--- src/rtl/inst_mem_loader_pkg.sv ---
// Shared definitions for the instruction-memory loader: state encoding,
// memory geometry defaults and the processor's instruction field positions.
// No ports; imported by the loader RTL and by anything decoding fetched words.
package inst_loader_pkg;

   localparam int DEPTH = 16;            // instruction words
   localparam int AW    = 4;             // log2(DEPTH)
   localparam int IW    = 32;            // instruction width
   localparam int BPW   = IW / 8;        // bytes per instruction word
   localparam int BIW   = $clog2(BPW);   // byte index width

   typedef enum logic [2:0] {
      ST_IDLE = 3'd0,
      ST_HDR  = 3'd1,
      ST_DATA = 3'd2,
      ST_CSUM = 3'd3,
      ST_DONE = 3'd4,
      ST_ERR  = 3'd5
   } state_t;

   // Instruction field positions as the processor decodes them.
   // rsrc2 and isrc overlap; mode selects which one the processor uses.
   localparam int OP_TYPE_MSB = 31, OP_TYPE_LSB = 27;
   localparam int RDST_MSB    = 26, RDST_LSB    = 22;
   localparam int RSRC1_MSB   = 21, RSRC1_LSB   = 17;
   localparam int MODE_BIT    = 16;
   localparam int RSRC2_MSB   = 15, RSRC2_LSB   = 11;
   localparam int ISRC_MSB    = 15, ISRC_LSB    = 0;

   function automatic logic [4:0] op_type_of(input logic [IW-1:0] w);
      return w[OP_TYPE_MSB:OP_TYPE_LSB];
   endfunction

   function automatic logic [4:0] rdst_of(input logic [IW-1:0] w);
      return w[RDST_MSB:RDST_LSB];
   endfunction

   function automatic logic [4:0] rsrc1_of(input logic [IW-1:0] w);
      return w[RSRC1_MSB:RSRC1_LSB];
   endfunction

   function automatic logic mode_of(input logic [IW-1:0] w);
      return w[MODE_BIT];
   endfunction

   function automatic logic [4:0] rsrc2_of(input logic [IW-1:0] w);
      return w[RSRC2_MSB:RSRC2_LSB];
   endfunction

   function automatic logic [15:0] isrc_of(input logic [IW-1:0] w);
      return w[ISRC_MSB:ISRC_LSB];
   endfunction

endpackage

--- src/rtl/inst_mem_loader_if.sv ---
// Loader bus: host byte stream in, processor fetch port, status out.
// slave  = loader side (accepts bytes, serves fetches, drives status).
// master = host/processor side.
interface inst_mem_loader_if;
   import inst_loader_pkg::*;

   logic          start;         // one-cycle pulse, begins a load session
   logic          in_valid;      // host byte valid
   logic [7:0]    in_data;       // host byte
   logic          in_ready;      // loader accepts a byte this cycle
   logic [AW-1:0] rd_addr;       // processor fetch address
   logic [IW-1:0] rd_data;       // mem[rd_addr], combinational
   logic          cpu_rst;       // processor reset, low only when loaded
   logic          load_done;     // program loaded and verified
   logic          load_err;      // sticky header/checksum error
   logic [AW:0]   words_loaded;  // words written in this session

   modport slave (
      input  start, in_valid, in_data, rd_addr,
      output in_ready, rd_data, cpu_rst, load_done, load_err, words_loaded
   );

   modport master (
      output start, in_valid, in_data, rd_addr,
      input  in_ready, rd_data, cpu_rst, load_done, load_err, words_loaded
   );

endinterface

--- src/rtl/inst_mem_loader_word_assembler.sv ---
// Packs an MSB-first byte stream into IW-bit words and keeps a running XOR of every byte.
// Latency: word_vld/word_dat are combinational on the BPW-th byte so the write lands on that edge.
// Backpressure: none here; the caller only presents byte_vld for bytes it has accepted.
// Ports: clk, rst (async high), clr (session restart), byte_vld/byte_dat in,
//        word_vld/word_dat out, csum (XOR of all bytes since clr).
module loader_word_assembler
   import inst_loader_pkg::*;
(
   input  logic          clk,
   input  logic          rst,
   input  logic          clr,
   input  logic          byte_vld,
   input  logic [7:0]    byte_dat,
   output logic          word_vld,
   output logic [IW-1:0] word_dat,
   output logic [7:0]    csum
);

   logic [IW-9:0]  shift;     // the first BPW-1 bytes of the word in flight
   logic [BIW-1:0] byte_idx;

   assign word_vld = byte_vld && (byte_idx == BIW'(BPW - 1));
   assign word_dat = {shift, byte_dat};

   always_ff @(posedge clk or posedge rst) begin
      if (rst) begin
         shift    <= '0;
         byte_idx <= '0;
         csum     <= '0;
      end else if (clr) begin
         shift    <= '0;
         byte_idx <= '0;
         csum     <= '0;
      end else if (byte_vld) begin
         // Stale bytes from the previous word shift out before they are used.
         shift    <= {shift[IW-17:0], byte_dat};
         csum     <= csum ^ byte_dat;
         byte_idx <= word_vld ? '0 : byte_idx + 1'b1;
      end
   end

endmodule

--- src/rtl/inst_mem_loader.sv ---
// Loads a header/data/checksum byte stream into a DEPTH x IW instruction memory and
// holds the processor in reset until a verified program is present.
// Latency: each word is written on the edge accepting its last byte; cpu_rst drops the cycle after the checksum byte.
// Backpressure: in_ready depends on state only (high in HDR/DATA/CSUM); gaps in in_valid are allowed anywhere.
// Ports: clk, rst (async high), bus (slave: start, in_valid/in_data/in_ready,
//        rd_addr/rd_data fetch port, cpu_rst, load_done, load_err, words_loaded).
module inst_mem_loader
   import inst_loader_pkg::*;
(
   input  logic             clk,
   input  logic             rst,
   inst_mem_loader_if.slave bus
);

   state_t        state;
   logic          in_ready_q;
   logic          cpu_rst_q;
   logic          load_done_q;
   logic          load_err_q;
   logic [AW:0]   words_loaded_q;
   logic [AW:0]   n_words;
   logic [AW-1:0] addr;

   logic [IW-1:0] mem [DEPTH];

   logic          accept;
   logic          hdr_ok;
   logic          asm_clr;
   logic          asm_vld;
   logic          word_vld;
   logic [IW-1:0] word_dat;
   logic [7:0]    csum;

   assign accept  = bus.in_valid & in_ready_q;
   assign hdr_ok  = (bus.in_data != 8'd0) && (bus.in_data <= 8'(DEPTH));
   assign asm_clr = accept && (state == ST_HDR) && hdr_ok;
   assign asm_vld = accept && (state == ST_DATA);

   loader_word_assembler u_asm (
      .clk      (clk),
      .rst      (rst),
      .clr      (asm_clr),
      .byte_vld (asm_vld),
      .byte_dat (bus.in_data),
      .word_vld (word_vld),
      .word_dat (word_dat),
      .csum     (csum)
   );

   // Outputs are registered alongside state so in_ready never depends on in_valid.
   always_ff @(posedge clk or posedge rst) begin
      if (rst) begin
         state          <= ST_IDLE;
         in_ready_q     <= 1'b0;
         cpu_rst_q      <= 1'b1;
         load_done_q    <= 1'b0;
         load_err_q     <= 1'b0;
         words_loaded_q <= '0;
         n_words        <= '0;
         addr           <= '0;
      end else begin
         case (state)
            ST_IDLE: begin
               if (bus.start) begin
                  state      <= ST_HDR;
                  in_ready_q <= 1'b1;
                  load_err_q <= 1'b0;
               end
            end
            ST_HDR: begin
               if (accept) begin
                  if (hdr_ok) begin
                     n_words        <= bus.in_data[AW:0];
                     addr           <= '0;
                     words_loaded_q <= '0;
                     state          <= ST_DATA;
                  end else begin
                     state      <= ST_ERR;
                     in_ready_q <= 1'b0;
                     load_err_q <= 1'b1;
                  end
               end
            end
            ST_DATA: begin
               if (word_vld) begin
                  words_loaded_q <= words_loaded_q + 1'b1;
                  addr           <= addr + 1'b1;
                  if (words_loaded_q + 1'b1 == n_words)
                     state <= ST_CSUM;
               end
            end
            ST_CSUM: begin
               if (accept) begin
                  in_ready_q <= 1'b0;
                  // csum already holds every data byte; the checksum byte itself is not folded in.
                  if (bus.in_data == csum) begin
                     state       <= ST_DONE;
                     load_done_q <= 1'b1;
                     cpu_rst_q   <= 1'b0;
                  end else begin
                     state      <= ST_ERR;
                     load_err_q <= 1'b1;
                  end
               end
            end
            ST_DONE: begin
               // in_ready is low here, so a byte presented with start is dropped.
               if (bus.start) begin
                  state       <= ST_HDR;
                  in_ready_q  <= 1'b1;
                  load_done_q <= 1'b0;
                  cpu_rst_q   <= 1'b1;
               end
            end
            ST_ERR: begin
               if (bus.start) begin
                  state      <= ST_HDR;
                  in_ready_q <= 1'b1;
                  load_err_q <= 1'b0;
               end
            end
            default: begin
               state      <= ST_IDLE;
               in_ready_q <= 1'b0;
               cpu_rst_q  <= 1'b1;
            end
         endcase
      end
   end

   // Memory has no reset: a reset mid-load keeps the words already written.
   always_ff @(posedge clk) begin
      if (word_vld)
         mem[addr] <= word_dat;
   end

   assign bus.rd_data      = mem[bus.rd_addr];
   assign bus.in_ready     = in_ready_q;
   assign bus.cpu_rst      = cpu_rst_q;
   assign bus.load_done    = load_done_q;
   assign bus.load_err     = load_err_q;
   assign bus.words_loaded = words_loaded_q;

endmodule
--- src/flat_wrapper.sv ---
// flat-port wrapper written by rule: the top's interface ports become plain ports
module inst_mem_loader_flat import inst_loader_pkg::*;
  (clk, rst, bus_start, bus_in_valid, bus_in_data, bus_rd_addr, bus_in_ready, bus_rd_data, bus_cpu_rst, bus_load_done, bus_load_err, bus_words_loaded);
  inst_mem_loader_if bus_i ();
  input  logic clk;
  input  logic rst;
  input wire logic [$bits(bus_i.start)-1:0] bus_start;
  input wire logic [$bits(bus_i.in_valid)-1:0] bus_in_valid;
  input wire logic [$bits(bus_i.in_data)-1:0] bus_in_data;
  input wire logic [$bits(bus_i.rd_addr)-1:0] bus_rd_addr;
  output wire logic [$bits(bus_i.in_ready)-1:0] bus_in_ready;
  output wire logic [$bits(bus_i.rd_data)-1:0] bus_rd_data;
  output wire logic [$bits(bus_i.cpu_rst)-1:0] bus_cpu_rst;
  output wire logic [$bits(bus_i.load_done)-1:0] bus_load_done;
  output wire logic [$bits(bus_i.load_err)-1:0] bus_load_err;
  output wire logic [$bits(bus_i.words_loaded)-1:0] bus_words_loaded;
  assign bus_i.start = bus_start;
  assign bus_i.in_valid = bus_in_valid;
  assign bus_i.in_data = bus_in_data;
  assign bus_i.rd_addr = bus_rd_addr;
  assign bus_in_ready = bus_i.in_ready;
  assign bus_rd_data = bus_i.rd_data;
  assign bus_cpu_rst = bus_i.cpu_rst;
  assign bus_load_done = bus_i.load_done;
  assign bus_load_err = bus_i.load_err;
  assign bus_words_loaded = bus_i.words_loaded;
  inst_mem_loader u_core (.clk(clk), .rst(rst), .bus(bus_i));
endmodule
--- config.mk ---
export PLATFORM = ihp-sg13g2
export DESIGN_NAME = inst_mem_loader_flat
export DESIGN_NICKNAME = d
export VERILOG_FILES = /design/src/rtl/inst_mem_loader_pkg.sv /design/src/rtl/inst_mem_loader_if.sv /design/src/rtl/inst_mem_loader_word_assembler.sv /design/src/rtl/inst_mem_loader.sv /design/src/flat_wrapper.sv
export SDC_FILE = /design/constraint.sdc
export NUM_CORES = 1
export LEC_CHECK = 0
export ABC_AREA = 1
export BUFFER_PORTS_ARGS = -buffer_cell sg13g2_buf_4
export CORE_MARGIN = 18
export CORE_UTILIZATION = 30
export DETAILED_ROUTE_END_ITERATION = 8
export GPL_TIMING_DRIVEN = 0
export MAX_ROUTING_LAYER = Metal4
export PLACE_DENSITY = 0.49
export SLEW_MARGIN = 20
export SYNTH_ARGS = -nofsm -noshare
export SYNTH_HDL_FRONTEND = slang
export SYNTH_SLANG_ARGS = --single-unit
export TNS_END_PERCENT = 100
--- constraint.sdc ---
create_clock -name clk -period 4.3 [get_ports clk]
set_clock_uncertainty 0.15 [all_clocks]
set_input_delay 0.215 -clock clk [delete_from_list [all_inputs] [get_ports clk]]
set_output_delay 0.215 -clock clk [all_outputs]
set_load 0.02 [all_outputs]
--- ihp-sg13g2_excerpts/config.mk ---
# Some lines of ihp-sg13g2/config.mk
# A value set with ?= is a default, which the design's own settings replace.
export DONT_USE_CELLS += \
sg13g2_lgcp_1 \
sg13g2_sighold \
sg13g2_slgcp_1 \
sg13g2_dfrbp_2
export IO_PLACER_V ?= Metal2
export IO_PLACER_H ?= Metal3
export CORE_MARGIN ?= 17.5
export PLACE_DENSITY ?= 0.65
export MIN_ROUTING_LAYER    ?= Metal2
export MAX_ROUTING_LAYER    ?= Metal5
--- ihp-sg13g2_excerpts/tech.lef ---
# Some lines of ihp-sg13g2/lef/sg13g2_tech.lef
LAYER Metal2
  TYPE ROUTING ;
  DIRECTION VERTICAL ;
  PITCH 0.48 ;
  WIDTH 0.20 ;
END Metal2
LAYER Metal3
  TYPE ROUTING ;
  DIRECTION HORIZONTAL ;
  PITCH 0.42 ;
  WIDTH 0.20 ;
END Metal3
LAYER Metal4
  TYPE ROUTING ;
  DIRECTION VERTICAL ;
  PITCH 0.48 ;
  WIDTH 0.20 ;
END Metal4
LAYER Metal5
  TYPE ROUTING ;
  DIRECTION HORIZONTAL ;
  PITCH 0.42 ;
  WIDTH 0.20 ;
END Metal5
# Some lines of ihp-sg13g2/lef/sg13g2_stdcell.lef
SITE CoreSite
  CLASS CORE ;
  SIZE 0.48 BY 3.78 ;
END CoreSite
--- ihp-sg13g2_excerpts/setRC.tcl ---
# Some lines of ihp-sg13g2/setRC.tcl
# Resistance in kohm and capacitance in pF, per um of wire. Final timing uses extracted values instead.
set_layer_rc -layer Metal2 -resistance 2.53519E-03 -capacitance 1.69121E-04
set_layer_rc -layer Metal3 -resistance 1.54329E-03 -capacitance 1.82832E-04
set_layer_rc -layer Metal4 -resistance 6.31424E-04 -capacitance 1.66454E-04
set_layer_rc -layer Metal5 -resistance 6.84051E-04 -capacitance 8.57431E-05
set_wire_rc -signal -resistance 2.07259E-03 -capacitance 1.73072E-04
set_wire_rc -clock -resistance 2.48603E-03 -capacitance 1.44812E-04
--- ihp-sg13g2_excerpts/cells.lib ---
/* Excerpt of the cell library that the flow read, with its values unchanged. It holds, for a
   selection of cell families, the type with the most total area after synthesis of run 1. Some
   cells of the worst setup path after synthesis of run 1 are included. Some of that path's arcs
   have their delay table, with only the index points near the path's slews and loads. Further
   tables are examples, with their first few index points only. Everything else is left out. */
/* ihp-sg13g2/lib/sg13g2_stdcell_typ_1p20V_25C.lib */
library (sg13g2_stdcell_typ_1p20V_25C) {
  delay_model : table_lookup;
  capacitive_load_unit (1,pf);
  leakage_power_unit : "1pW";
  time_unit : "1ns";
  voltage_unit : "1V";
  input_threshold_pct_fall : 50;
  input_threshold_pct_rise : 50;
  nom_temperature : 25;
  nom_voltage : 1.2;
  output_threshold_pct_fall : 50;
  output_threshold_pct_rise : 50;
  slew_lower_threshold_pct_fall : 20;
  slew_lower_threshold_pct_rise : 20;
  slew_upper_threshold_pct_fall : 80;
  slew_upper_threshold_pct_rise : 80;
  operating_conditions (sg13g2_stdcell_typ_1p20V_25C) {
    process : 1;
    temperature : 25;
    voltage : 1.2;
  }
  power_lut_template (POWER_7x7ds1) {
    variable_1 : input_transition_time;
    variable_2 : total_output_net_capacitance;
  }
  lu_table_template (TIMING_DELAY_7x7ds1) {
    variable_1 : input_net_transition;
    variable_2 : total_output_net_capacitance;
  }
  power_lut_template (passive_POWER_7x1ds1) {
    variable_1 : input_transition_time;
  }
  cell (sg13g2_a21oi_1) {
    area : 9.072;
    cell_leakage_power : 114.477;
    pin (Y) {
      direction : "output";
      function : "!((A1*A2)+B1)";
    }
    pin (A1) {
      direction : "input";
      capacitance : 0.00301392;
    }
    pin (A2) {
      direction : "input";
      capacitance : 0.00304949;
    }
    pin (B1) {
      direction : "input";
      capacitance : 0.00287829;
    }
  }
  cell (sg13g2_and3_1) {
    area : 12.7008;
    pin (X) {
      direction : "output";
      function : "(A*B*C)";
      timing () {
        related_pin : "A";
        timing_sense : positive_unate;
        timing_type : combinational;
        cell_rise (TIMING_DELAY_7x7ds1) {
          index_1 ("0.0966, 0.174");
          index_2 ("0.001, 0.0234");
          values ( \
            "0.1217, 0.197818", \
            "0.144849, 0.222502" \
          );
        }
      }
    }
    pin (A) {
      direction : "input";
      capacitance : 0.00253572;
    }
    pin (B) {
      direction : "input";
      capacitance : 0.00251441;
    }
    pin (C) {
      direction : "input";
      capacitance : 0.00252248;
    }
  }
  cell (sg13g2_buf_8) {
    area : 23.5872;
    pin (X) {
      direction : "output";
      function : "A";
      timing () {
        related_pin : "A";
        timing_sense : positive_unate;
        timing_type : combinational;
        cell_fall (TIMING_DELAY_7x7ds1) {
          index_1 ("0.0186, 0.0966");
          index_2 ("0.001, 0.1872");
          values ( \
            "0.0630408, 0.128584", \
            "0.100198, 0.166951" \
          );
        }
      }
    }
    pin (A) {
      direction : "input";
      capacitance : 0.00856578;
    }
  }
  cell (sg13g2_dfrbpq_1) {
    area : 48.9888;
    cell_leakage_power : 510.516;
    pin (Q) {
      direction : "output";
      function : "IQ";
      timing () {
        related_pin : "CLK";
        timing_sense : non_unate;
        timing_type : rising_edge;
        cell_rise (TIMING_DELAY_7x7ds1) {
          index_1 ("0.0186, 0.0966, 0.174");
          index_2 ("0.001, 0.0234, 0.039");
          values ( \
            "0.156312, 0.221556, 0.264872", \
            "0.193883, 0.259702, 0.303134", \
            "0.219552, 0.28525, 0.328671" \
          );
        }
      }
    }
    pin (CLK) {
      direction : "input";
      capacitance : 0.00276968;
      internal_power () {
        rise_power (passive_POWER_7x1ds1) {
          index_1 ("0.0186, 0.0966");
          values ( \
            "0.0110468, 0.0106605" \
          );
        }
      }
    }
    pin (D) {
      direction : "input";
      capacitance : 0.00141962;
    }
    pin (RESET_B) {
      direction : "input";
      capacitance : 0.00508666;
    }
    ff (IQ,IQN) {
      clear : "RESET_B'";
      clocked_on : "CLK";
      next_state : "D";
    }
  }
  cell (sg13g2_inv_4) {
    area : 10.8864;
    pin (Y) {
      direction : "output";
      function : "!(A)";
      timing () {
        related_pin : "A";
        timing_sense : negative_unate;
        timing_type : combinational;
        cell_fall (TIMING_DELAY_7x7ds1) {
          index_1 ("0.0966, 0.174");
          index_2 ("0.001, 0.0936");
          values ( \
            "0.0319803, 0.117677", \
            "0.0399339, 0.151627" \
          );
        }
      }
    }
    pin (A) {
      direction : "input";
      capacitance : 0.0112211;
    }
  }
  cell (sg13g2_nand2_1) {
    area : 7.2576;
    cell_leakage_power : 81.2456;
    pin (Y) {
      direction : "output";
      function : "!(A*B)";
      timing () {
        related_pin : "A";
        timing_sense : negative_unate;
        timing_type : combinational;
        cell_fall (TIMING_DELAY_7x7ds1) {
          index_1 ("0.0186, 0.0966, 0.174");
          index_2 ("0.001, 0.0234, 0.039");
          values ( \
            "0.0301493, 0.124142, 0.187883", \
            "0.0529312, 0.165599, 0.230177", \
            "0.0657727, 0.201198, 0.27019" \
          );
        }
      }
    }
    pin (A) {
      direction : "input";
      capacitance : 0.00288593;
    }
    pin (B) {
      direction : "input";
      capacitance : 0.00297812;
    }
  }
  cell (sg13g2_nor3_2) {
    area : 16.3296;
    pin (Y) {
      direction : "output";
      function : "!(A+B+C)";
      timing () {
        related_pin : "C";
        timing_sense : negative_unate;
        timing_type : combinational;
        cell_rise (TIMING_DELAY_7x7ds1) {
          index_1 ("0.0186, 0.0966");
          index_2 ("0.001, 0.0468");
          values ( \
            "0.0462979, 0.253526", \
            "0.0695274, 0.282839" \
          );
        }
      }
    }
    pin (A) {
      direction : "input";
      capacitance : 0.00575969;
    }
    pin (B) {
      direction : "input";
      capacitance : 0.0057518;
    }
    pin (C) {
      direction : "input";
      capacitance : 0.00557185;
    }
  }
  cell (sg13g2_o21ai_1) {
    area : 9.072;
    cell_leakage_power : 126.64;
    pin (Y) {
      direction : "output";
      function : "!((A1+A2)*B1)";
      timing () {
        related_pin : "A2";
        timing_sense : negative_unate;
        timing_type : combinational;
        cell_rise (TIMING_DELAY_7x7ds1) {
          index_1 ("0.0186, 0.0966, 0.174");
          index_2 ("0.001, 0.0234, 0.039");
          values ( \
            "0.0584838, 0.216364, 0.323736", \
            "0.0878974, 0.251992, 0.359716", \
            "0.108542, 0.286795, 0.394957" \
          );
        }
      }
      internal_power () {
        related_pin : "B1";
        rise_power (POWER_7x7ds1) {
          index_1 ("0.0186, 0.0966");
          index_2 ("0.001, 0.0234, 0.039");
          values ( \
            "0.00172614, 0.00224959, 0.00224182", \
            "0.00156982, 0.00200902, 0.00204874" \
          );
        }
      }
    }
    pin (A1) {
      direction : "input";
      capacitance : 0.00337155;
    }
    pin (A2) {
      direction : "input";
      capacitance : 0.0033406;
    }
    pin (B1) {
      direction : "input";
      capacitance : 0.00320963;
    }
  }
}
# Use of the excerpt's cells after synthesis of run 1
[synth_cells_by_type]
columns = ["cell_type", "n", "total_area_um2"]
rows = [
  ["dfrbpq_1", 567, 27776.6],
  ["o21ai_1", 735, 6667.9],
  ["nand2_1", 593, 4303.8],
  ["a21oi_1", 187, 1696.5],
  ["buf_8", 30, 707.6],
  ["nor3_2", 2, 32.7],
  ["and3_1", 1, 12.7],
  ["inv_4", 1, 10.9],
  ["types not in the excerpt (24)", 1042, 9799.0],
  ["all cells", 3158, 51007.7],
]

# Slew, load and delay along the worst setup path after synthesis of run 1
# OpenSTA, ideal clock, no wires.
[synth_path_start]
kind = "register to register"
launch_clock_arrival_ns = 0.0000
[synth_path_arcs]
columns = ["cell_type", "pins", "edges", "in_slew_ns", "fanout", "output_load_pF", "cell_delay_ns", "out_arrival_ns"]
rows = [
  ["dfrbpq_1", "CLK->Q", "rise->rise", 0.0000, 1, 0.0173, 0.1948, 0.1948],
  ["buf_16", "A->X", "rise->rise", 0.0798, 7, 0.0415, 0.0937, 0.2885],
  ["inv_8", "A->Y", "rise->fall", 0.0270, 4, 0.0147, 0.0220, 0.3104],
  ["nor3_2", "C->Y", "fall->rise", 0.0136, 3, 0.0203, 0.1318, 0.4423],
  ["inv_4", "A->Y", "rise->fall", 0.1614, 4, 0.0164, 0.0565, 0.4988],
  ["nor2_2", "B->Y", "fall->rise", 0.0409, 5, 0.0345, 0.1416, 0.6404],
  ["and3_1", "A->X", "rise->rise", 0.1588, 1, 0.0039, 0.1502, 0.7906],
  ["buf_4", "A->X", "rise->rise", 0.0390, 5, 0.0147, 0.0930, 0.8837],
  ["nand2_1", "A->Y", "rise->fall", 0.0330, 1, 0.0084, 0.0666, 0.9503],
  ["buf_8", "A->X", "fall->fall", 0.0727, 10, 0.0522, 0.1070, 1.0573],
  ["buf_4", "A->X", "fall->fall", 0.0364, 10, 0.0291, 0.0905, 1.1479],
  ["o21ai_1", "A2->Y", "fall->rise", 0.0373, 1, 0.0014, 0.0684, 1.2163],
]
[synth_path_end]
t_arrival_ns = 1.2163
t_required_ns = 4.0217
setup_slack_ns = 2.8054

==> results of run 1 <==
-- worst max-delay path, delay by kind of cell --
| kind | cells | cell delay [ps] |
|---|---|---|
| AND/OR/NAND/NOR | 1 | 220 |
| buffers and inverters | 8 | 1830 |
| AO/OA/AOI/OAI | 3 | 550 |
-- worst max path at each step --
stage,endpoint,startpoint,slack [ps],cells past startpoint
global placement,bus_rd_data[15],bus_rd_addr[2],1590,9
detailed placement,bus_rd_data[15],bus_rd_addr[2],1160,13
floorplan,u_core.addr[0],rst,2760,1
finish,bus_rd_data[15],bus_rd_addr[2],1120,12
global route,bus_rd_data[15],bus_rd_addr[2],960,12
CTS,bus_rd_data[15],bus_rd_addr[2],1160,13
-- flip-flops by register name (all words and copies together), names as in the netlist --
| name | flops |
|---|---|
| u_core.n_words | 5 |
| u_core.bus.load_done | 1 |
| u_core.state | 3 |
| u_core.bus.load_err | 1 |
| u_core.u_asm.csum | 8 |
| u_core.addr | 4 |
| u_core.bus.words_loaded | 5 |
| u_core.u_asm.shift | 24 |
| u_core.u_asm.byte_idx | 2 |
| u_core.bus.cpu_rst | 1 |
| u_core.mem | 512 |
| u_core.bus.in_ready | 1 |
-- logic make-up after synthesis --
kind of cell | Yosys count
buffers and inverters | 521
XOR/XNOR | 11
AO/OA/AOI/OAI | 938
flip-flops | 567
AND/OR/NAND/NOR | 1120
other | 1
-- timing repair --
| item | in CTS | in global routing |
|---|---|---|
| endpoints found under the hold margin | 17 | 0 |
| hold buffers | 8 | 0 |
| gates resized for setup | 0 | 0 |
-- Yosys cell counts, types with 4 or more instances --
library cell / count
nor2_1: 23
a22oi_1: 15
nand2_2: 118
xor2_1: 4
a21oi_1: 187
nand2_1: 593
dfrbpq_1: 567
xnor2_1: 7
inv_1: 233
o21ai_1: 735
nor3_1: 5
nand2b_1: 64
buf_8: 30
nand3_1: 282
nor2_2: 5
and2_1: 21
buf_1: 142
buf_16: 25
inv_2: 4
buf_4: 44
buf_2: 40
-- routing by layer --
layer / routed length (um) / vias to the layer above / track usage
Metal5: 0 / - / -
Metal2: 85390 / 12540 / 0.2716
Metal3: 85990 / 1175 / 0.1961
Metal1: - / 12260 / -
Metal4: 14640 / 0 / 0.009538
-- final cells by class --
class / count / area, sq um / area share
Buffer: 281 / 3874 / 0.06262
Clock buffer: 97 / 4400 / 0.07112
Clock inverter: 1 / 5.443 / 0.00008798
Inverter: 240 / 1344 / 0.02173
Multi-Input combinational cell: 2069 / 18010 / 0.2911
Sequential cell: 567 / 27780 / 0.4490
Tie cell: 512 / 3716 / 0.06006
Timing Repair Buffer: 324 / 2743 / 0.04434
-- power by group through the flow --
stage / clock, mW / combinational [mW] / sequential [mW]
4_1_cts: 5.03 / 1.99 / 7.86
6_report: 5.05 / 2.00 / 7.86
3_3_place_gp: 0 / 1.81 / 7.91
5_1_grt: 5.22 / 2.19 / 7.88
3_5_place_dp: 0 / 1.98 / 7.92
2_1_floorplan: 0 / 0.994 / 7.88
-- through the flow --
stage	hold slack (ps)	instance area [sq um]	total power, mW
floorplan	111.8	54720	8.876
global placement	123.2	55360	9.727
detailed placement	128.8	57330	9.893
CTS	5.732	61870	14.87
global route	20.37	61870	15.30
finish	34.32	61870	14.91
-- layout by cell type (no fill, tap or decap), types with 2 or more instances in the layout --
cell,instances
o21ai_1,735
nand2_1,593
dfrbpq_1,567
tiehi,512
buf_1,414
nand3_1,282
inv_1,234
a21oi_1,187
buf_16,122
nand2_2,118
buf_4,88
nand2b_1,64
buf_2,40
buf_8,30
nor2_1,23
and2_1,21
a22oi_1,15
dlygate4sd3_1,8
xnor2_1,7
nor3_1,5
nor2_2,5
inv_2,4
xor2_1,4
inv_8,2
nor3_2,2
nor2b_1,2
==> results.tsv, run 1 <==
metric	value	unit
status	finished with violations	
violated checks	fanout limit	
Synth Warn #	1	
CORE AREA	168100	sq um
# Max-Cap Violations	0	
via/cell ratio	6.350	
Synth Cell Area	51010	sq um
fin util	0.3680	
IO buf count	44	
vias in the first global route	25210	
final hold vios	0	
Final Cycle Share	0.7384	
clk slew on worst S/H paths	20	ps
area grow syn2layout	21.29	%
Die Y	448.3	um
Cell variety after synth	32	
Slowest-stage cell, CP	buf_1	
Ports	57	
Post-CTS Setup Bufs	0	
Synth top area share	0.5446	
minimum clock period	3175	ps
Clock Path Buffers	3	
worst path required time	3930	ps
CP Capture Type	output pin	
drt first pass iters	5	
Leakage	6932	nW
reg2reg start	u_core.state[1]	
R2R setup slack	1520	ps
ant diodes	0	
drt initial violations	2314	
Die X	448.3	um
post-synth top area cell	dfrbpq_1	
H-tree levels	4	
hold-critical path depth	3	
Root Buffer	buf_16	
setup slack at placement	1165	ps
share of cells above drive strength 1	0.1012	
aggregate routed wire length	186000	um
ranking of synthesized cells by area	dfrbpq_1 (54%), o21ai_1 (13%), nand2_1 (8.4%)	
nets@finish	4099	
mux share of post-synthesis cell area	0	
hpwl dp	149200	um
Slew Limit Fails	0	
initial antenna violation count	5	
GRT Total Usage	0.1619	
Hold Startpoint	bus_in_data[7]	
PD cells	241.0	nW/um^2
max incr delay on CP	470	ps
unrepaired setup endpoints after global routing	false	
reg2reg end	u_core.mem[14][0]	
setup tns final	0	ps
tap cells	0	
arrival time at the worst endpoint	2810	ps
Tightest Hold Check Type	primary input to flip-flop	
worst-margin pin slew	733.1	ps
sw frac	0.2297	
post-synthesis register bit count	567	
R2R depth	13	
Reg power frac	0.527	
num rows	108	
grt ovf	0	
post-route ant nets	0	
Post-Layout Cell Count	4091	
max_slew headroom	0.7076	
via count	25980	
Hold Path Sink	u_core.u_asm.shift[7]	
crit path kind	primary input to output pin	
CP most frequent cell	buf_1	
placed cells	3985	
cells along the critical path	buf_1 -> buf_2 -> buf_1 -> buf_2 -> buf_1 -> buf_1 -> buf_1 -> a21oi_1 -> o21ai_1 -> nand3_1 -> a22oi_1 -> buf_4	
CTS tree	done	
post-synthesis xor/xnor area fraction	0.003130	
clock sinks	567	
CP max FO	8	
largest net degree at the start of global routing	17	
die area	201000	sq um
fillers	10840	
GPL Wtd Cong	0.5842	
main combinational cell family by area after synthesis	simple AND/OR/NAND/NOR gates	
sequential area share after synthesis	0.5446	
worst setup margin	1125	ps
starting density of the core	0.3034	
ys flop type	dfrbpq_1	
average size of a mapped cell	16.15	sq um
FMAX	0.3149	GHz
routed len/inst	45.47	um
area fraction in compound gates after synthesis	0.1674	
clock share of power	0.339	
# setup viols final	0	
switching power total	3.425	mW
Simple-Gate Fraction of Synth Area	0.1824	
first-pass GRT wire length	245600	um
Logic pwr share	0.134	
CP Launch Type	primary input	
Max VDD drop	8.981	mV
Skew-Pair Late Insertion Delay	350	ps
Residual DRC	0	
Num CTS Buffers	88	
cell count after synthesis	3158	
Internal	11.48	mW
max-fanout violation count	1	
(Power assumes the default switching activity.)
==> run 2, diff against run 1 <==
Settings changed: ABC_AREA 1 to 0, PLACE_DENSITY 0.49 to 0.51.
Clock period 4.3 ns to 2.7 ns, I/O delays scaled along.
==> run 2 against run 1 <==
  * The flow still finishes with violations (fanout limit)
  * Register-to-register slack lost 1300 ps
  * Via count is 36% lower
  * Non-clock buffer count down 155
  * Sequential share of layout area up 2.8 points
  * Sequential power increased by 49%
  * Synthesized cell count decreased by 42%
  * Critical path type is now flip-flop to flip-flop
  * Critical endpoint is now u_core.mem[12][28]
  * Largest cell class unchanged
==> results.tsv, run 2 <==
metric	value	unit	change
GR peak layer	Metal2		
GRT Total Usage	0.1117		-0.05021
most instantiated library cell after synthesis	dfrbpq_1		
Synth Cell Area	48020	sq um	-5.9%
most instantiated cells after synthesis	dfrbpq_1 (567), mux2_1 (412), o21ai_1 (167)		
Leakage	6671	nW	-3.8%
num rows	105		-2.8%
reg2reg start	u_core.bus.in_ready		
Num CTS Buffers	88		unchanged
most frequent cells in the layout	dfrbpq_1 (567), tiehi (512), mux2_1 (412)		
Skew-Pair Late Insertion Delay	340	ps	about the same
first-pass GRT wire length	167000	um	-32%
arrival time at the worst endpoint	2510	ps	-300 ps
switching power total	3.748	mW	+9.4%
via count	16500		-36%
initial antenna violation count	0		-5
largest net degree at the start of global routing	17		unchanged
final hold vios	0		unchanged
post-route ant nets	0		unchanged
most common cell after layout, fill and taps aside	dfrbpq_1		
Synth top area share	0.5784		+0.03386
unrepaired setup endpoints after global routing	false		
die area	190200	sq um	-5.4%
Residual DRC	0		unchanged
tap cells	0		unchanged
via/cell ratio	6.187		-2.6%
CTS tree	done		
minimum clock period	2438	ps	
CORE AREA	158700	sq um	-5.6%
Logic pwr share	0.077		-0.057
Synth Warn #	1		unchanged
violated checks	fanout limit		
Ports	57		unchanged
Slew Limit Fails	0		unchanged
Largest Register	u_core.mem		
Die Y	436.1	um	-2.7%
# setup viols final	0		unchanged
ranking of synthesized cells by area	dfrbpq_1 (58%), mux2_1 (16%), mux4_1 (13%)		
max_slew headroom	0.7345		+0.02685
ys flop type	dfrbpq_1		
design area	58210	sq um	-5.9%
GR Util Metal2	0.1844		-0.08719
Power Total	21.17	mW	+42%
Cell variety after synth	32		unchanged
sw frac	0.1770		-0.05272
placed cells	2555		-36%
CP max FO	8		unchanged
starting density of the core	0.3026		-0.0007854
Clock Path Buffers	3		unchanged
CP Launch Type	flip-flop		
Root Buffer	buf_16		
drt initial violations	692		-70%
status	finished with violations		
GPL Wtd Cong	0.5619		-3.8%
Buf/Inv on CP	10		+2
sequential area share after synthesis	0.5784		+0.03386
clock share of power	0.372		+0.033
clk slew on worst S/H paths	20	ps	about the same
setup tns final	0	ps	unchanged
drt first pass iters	4		-1
post-synthesis register bit count	567		unchanged
average size of a mapped cell	26.27	sq um	+63%
crit path kind	flip-flop to flip-flop		
cell count after synthesis	1828		-42%
Final Cycle Share	0.9029		
routed len/inst	44.62	um	-1.9%
Metal3 Usage GRT	0.1422		-0.05391
Metal4 layer usage reported by global route	0.001074		-0.008465
IO buf count	42		-4.5%
Die X	436.1	um	-2.7%
CP Capture Type	flip-flop		
share of cells above drive strength 1	0.09715		-0.004048
vias in the first global route	18220		-28%
WP depth	14		+2
post-synth top area cell	dfrbpq_1		
max reg flops	512		unchanged
PD cells	363.7	nW/um^2	+51%
Internal	17.42	mW	+52%
max-fanout violation count	1		unchanged
clock sinks	567		unchanged
Reg power frac	0.551		+0.024
CP most frequent cell	buf_1		
setup slack at placement	11.45	ps	-1153 ps
Max VDD drop	7.104	mV	-21%
max incr delay on CP	230	ps	-240 ps
H-tree levels	4		unchanged
delay-heaviest family, CP	buffers and inverters		
DP Area	53600	sq um	-6.5%
worst-margin pin slew	665.8	ps	-67.33 ps
nets@finish	2674		-35%
ant diodes	0		unchanged
FMAX	0.4102	GHz	
Tightest Hold Check Type	flip-flop to flip-flop		
hpwl dp	92760	um	-38%
area grow syn2layout	21.22	%	about the same
grt ovf	0		unchanged
worst setup margin	262.2	ps	-862.6 ps
biggest regs	u_core.mem: 512 flops, u_core.u_asm.shift: 24 flops, u_core.u_asm.csum: 8 flops		
Post-Layout Cell Count	2666		-35%
cells along the critical path	buf_8 -> nand4_1 -> buf_2 -> nor3_2 -> buf_2 -> buf_8 -> buf_1 -> nand4_1 -> buf_4 -> buf_16 -> buf_1 -> buf_16 -> buf_1 -> mux2_1		
crit path capture	u_core.mem[12][28]		
aggregate routed wire length	119000	um	-36%
Slowest-stage cell, CP	buf_1		
Setup crit start	u_core.bus.in_ready		
worst path required time	2770	ps	-1160 ps
R2R setup slack	260	ps	-1260 ps
R2R depth	14		+1
reg2reg end	u_core.mem[12][28]		
# Max-Cap Violations	0		unchanged
run 2: changes by cell type in the layout (fill, tap and decap cells not counted), moves of 178 or more:
cell     previous run  this run
nand2_1           593       150
nand3_1           282        18
mux2_1              0       412
o21ai_1           735       167
inv_1             234        27
a21oi_1           187         9
run 2: cells by family (layout without fill, tap and decap cells):
group | count (synthesis) | after routing | share of synthesized area
AOI/OAI and AO/OA | 196 | 196 | 0.03838
xor gates and xnor gates | 14 | 14 | 0.004232
buffers and inverters | 247 | 574 | 0.05747
DFF | 567 | 567 | 0.5784
muxes | 572 | 572 | 0.2826
other | 1 | 512 | 0.0001511
and+or+nand+nor | 231 | 231 | 0.03873
run 2: through the flow:
| stage | hold WS [ps] | utilization |
|---|---|---|
| after floorplan | 111.8 | - |
| after global placement | 121.3 | 0.3298 |
| after detailed placement | 125.3 | 0.3378 |
| after CTS | 132.5 | 0.3667 |
| after global routing | 143.3 | 0.3668 |
| final | 131.2 | 0.3668 |
run 2: repair_timing:
| item | CTS | global route |
|---|---|---|
| endpoints found under the hold margin | 25 | 0 |
| setup buffers | 0 | 2 |
| hold buffers | 11 | 0 |
| setup endpoints to repair | 0 | 22 |
| gates resized for setup | 0 | 3 |
run 2: cell type report:
type | instances | area [sq um]
inverter | 26 | 141.5
timing repair buffer | 229 | 2074
clock buffer | 97 | 4400
fill | 9558 | 100500
clock inverter | 1 | 5.443
buffer | 221 | 2618
tie | 512 | 3716
multi-input combinational | 1013 | 17480
sequential | 567 | 27780
run 2: worst min path at each step:
| stage | from | to | slack [ps] | cells past startpoint |
|---|---|---|---|---|
| 2_1_floorplan | u_core.mem[12][11] | u_core.mem[12][11] | 110 | 2 |
| 3_3_place_gp | u_core.mem[4][31] | u_core.mem[4][31] | 120 | 2 |
| 3_5_place_dp | u_core.mem[10][9] | u_core.mem[10][9] | 130 | 2 |
| 4_1_cts | u_core.mem[10][9] | u_core.mem[10][9] | 130 | 2 |
| 5_1_grt | u_core.mem[8][11] | u_core.mem[8][11] | 140 | 2 |
| 6_report | u_core.mem[8][11] | u_core.mem[8][11] | 130 | 2 |
run 2: worst reg2reg max path, stage delays in order, from the launching register on:
cell and delay (ps):
dfrbpq_1 200, buf_8 90, nand4_1 110, buf_2 120
nor3_2 130, buf_2 140, buf_8 80, buf_1 140
nand4_1 160, buf_4 130, buf_16 80, buf_1 210
buf_16 140, buf_1 230, mux2_1 200
run 2: layer usage:
metal	share of wire	routed length (um)	vias to the layer above
Metal5	0	0	-
Metal4	0.013	1593	0
Metal3	0.48	57100	192
Metal2	0.51	60260	7911
Metal1	-	-	8392
run 2: power by group through the flow:
| stage | Sequential, mW | Clock [mW] | Combinational (mW) |
|---|---|---|---|
| 2_1_floorplan | 11.7 | 0 | 0.990 |
| 3_3_place_gp | 11.8 | 0 | 1.45 |
| 3_5_place_dp | 11.8 | 0 | 1.63 |
| 4_1_cts | 11.7 | 7.93 | 1.65 |
| 5_1_grt | 11.7 | 8.24 | 1.80 |
| 6_report | 11.7 | 7.87 | 1.64 |
==> run 3, diff against run 2 <==
Settings changed: ABC_AREA 0 to 1, CORE_UTILIZATION 30 to 56, PLACE_DENSITY 0.51 to 0.83.
==> run 3 against run 2 <==
  * The flow still finishes with violations (fanout limit)
  * Via count rose by 68%
  * Largest power group unchanged
  * Non-clock buffer count rose by 159
  * Count of clock-buffer cells in the layout did not move
==> results.tsv, run 3 (same netlist as run 1, synthesis figures left out) <==
metric	value	unit	change
die area	114100	sq um	-40%
drt first pass iters	8		+4
Num CTS Buffers	88		unchanged
biggest regs	u_core.mem: 512 flops, u_core.u_asm.shift: 24 flops, u_core.u_asm.csum: 8 flops		
drt initial violations	3682		+430%
Slew Limit Fails	0		unchanged
vias in the first global route	25730		+41%
tap cells	0		unchanged
max_slew headroom	0.7854		+0.05098
Clock Path Buffers	3		unchanged
worst path required time	2410	ps	-360 ps
# setup viols final	0		unchanged
unrepaired setup endpoints after global routing	false		
clock share of power	0.333		-0.039
clock sinks	567		unchanged
PD cells	383.5	nW/um^2	+5.4%
first-pass GRT wire length	225500	um	+35%
worst-margin pin slew	538.0	ps	-127.8 ps
largest net degree at the start of global routing	17		unchanged
CP Capture Type	output pin		
WHS	110.4	ps	-20.86 ps
Logic pwr share	0.139		+0.062
CTS tree	done		
sw frac	0.2303		+0.05331
hpwl dp	128400	um	+38%
aggregate routed wire length	162700	um	+37%
Ports	57		unchanged
initial antenna violation count	0		unchanged
Residual DRC	0		unchanged
H-tree levels	4		unchanged
post-route ant nets	0		unchanged
share of cells above drive strength 1	0.1038		+0.006636
status	finished with violations		
crit path kind	primary input to output pin		
GRT Total Usage	0.2516		+0.1399
Leakage	2166	nW	-68%
CORE AREA	90020	sq um	-43%
Reg power frac	0.528		-0.023
FMAX	0.3766	GHz	-8.2%
Internal	18.28	mW	+4.9%
Max VDD drop	20.89	mV	+190%
area grow syn2layout	21.43	%	
final hold vios	0		unchanged
fillers	4145		-57%
IO buf count	44		+4.8%
Largest Register	u_core.mem		
Tightest Hold Check Type	primary input to asynchronous set/reset pin		
# Max-Cap Violations	0		unchanged
nets@finish	4103		+53%
routed len/inst	39.72	um	-11%
Die X	337.8	um	-23%
placed cells	3985		+56%
arrival time at the worst endpoint	2370	ps	-140 ps
most frequent cells in the layout	o21ai_1 (735), nand2_1 (593), dfrbpq_1 (567)		
Post-Layout Cell Count	4095		+54%
grt ovf	0		unchanged
design area	61940	sq um	+6.4%
minimum clock period	2655	ps	+217.2 ps
most common cell after layout, fill and taps aside	o21ai_1		
setup slack at placement	-86.07	ps	-97.53 ps
Power Total	23.75	mW	+12%
violated checks	fanout limit		
max-fanout violation count	1		unchanged
DP Area	57330	sq um	+7.0%
via count	27770		+68%
via/cell ratio	6.781		+9.6%
Final Cycle Share	0.9834		+0.08046
starting density of the core	0.5667		+0.2641
Skew-Pair Late Insertion Delay	330	ps	about the same
CP Launch Type	primary input		
ant diodes	0		unchanged
num rows	79		-25%
switching power total	5.470	mW	+46%
CP max FO	8		unchanged
clk slew on worst S/H paths	20	ps	about the same
GPL Wtd Cong	0.6901		+23%
Root Buffer	buf_16		
Die Y	337.8	um	-23%
worst setup margin	44.95	ps	-217.2 ps
max reg flops	512		unchanged
## run 3: worst max-delay path, stage by stage
cell     delay (ps)
buf_1            90
buf_2           120
buf_1           180
buf_2           140
buf_1           170
buf_2           180
buf_2           230
buf_2           160
buf_2           220
o21ai_1         110
a21oi_1         210
a22oi_1         270
buf_4           150
## run 3: layout make-up
class | count | area (sq um) | share of cell area
Sequential cell | 567 | 27780 | 0.4485
Tie cell | 512 | 3716 | 0.05999
Clock inverter | 1 | 5.443 | 0.00008788
Inverter | 240 | 1344 | 0.02171
Buffer | 281 | 3874 | 0.06254
Timing Repair Buffer | 328 | 2816 | 0.04546
Clock buffer | 97 | 4400 | 0.07104
Multi-Input combinational cell | 2069 | 18010 | 0.2907
## run 3: worst paths after layout
check                                         from                      to  slack, ps  depth (start not counted)
worst max register to register     u_core.state[1]        u_core.mem[2][0]        170                         15
min in group clk                      bus_in_valid  u_core.u_asm.shift[10]        130                          7
worst max-delay path                bus_rd_addr[2]         bus_rd_data[22]         40                         13
worst min register to register  u_core.mem[13][23]      u_core.mem[13][23]        140                          2
max in group asynchronous                      rst  u_core.u_asm.shift[13]       1710                          5
worst min-delay path                           rst  u_core.u_asm.shift[21]        110                          3
## run 3: what timing repair did
action                                 4_1_cts  5_1_grt
setup buffers                                0        3
endpoints found under the hold margin       26        0
setup endpoints to repair                    4       96
gates resized for setup                      1        9
hold buffers                                 9        0
pin swaps                                    0        1
## run 3: power by group through the flow
stage	registers (mW)	clock network (mW)	logic, mW
finish	12.5	7.90	3.31
detailed placement	12.6	0	3.04
floorplan	12.6	0	1.58
global placement	12.6	0	2.63
CTS	12.5	7.78	3.08
global route	12.6	8.08	3.43
## run 3: through the flow
stage          utilization  TNS [ps]
4_1_cts             0.6875         0
5_1_grt             0.6881         0
2_1_floorplan            -         0
3_5_place_dp        0.6369    -223.5
3_3_place_gp        0.6150         0
6_report            0.6881         0
## run 3: routing by layer
layer	vias up	routed length, um	GRT usage
Metal1	12260	-	-
Metal2	12930	63020	0.4078
Metal3	2575	73560	0.2973
Metal4	0	26090	0.03848
Metal5	-	0	-
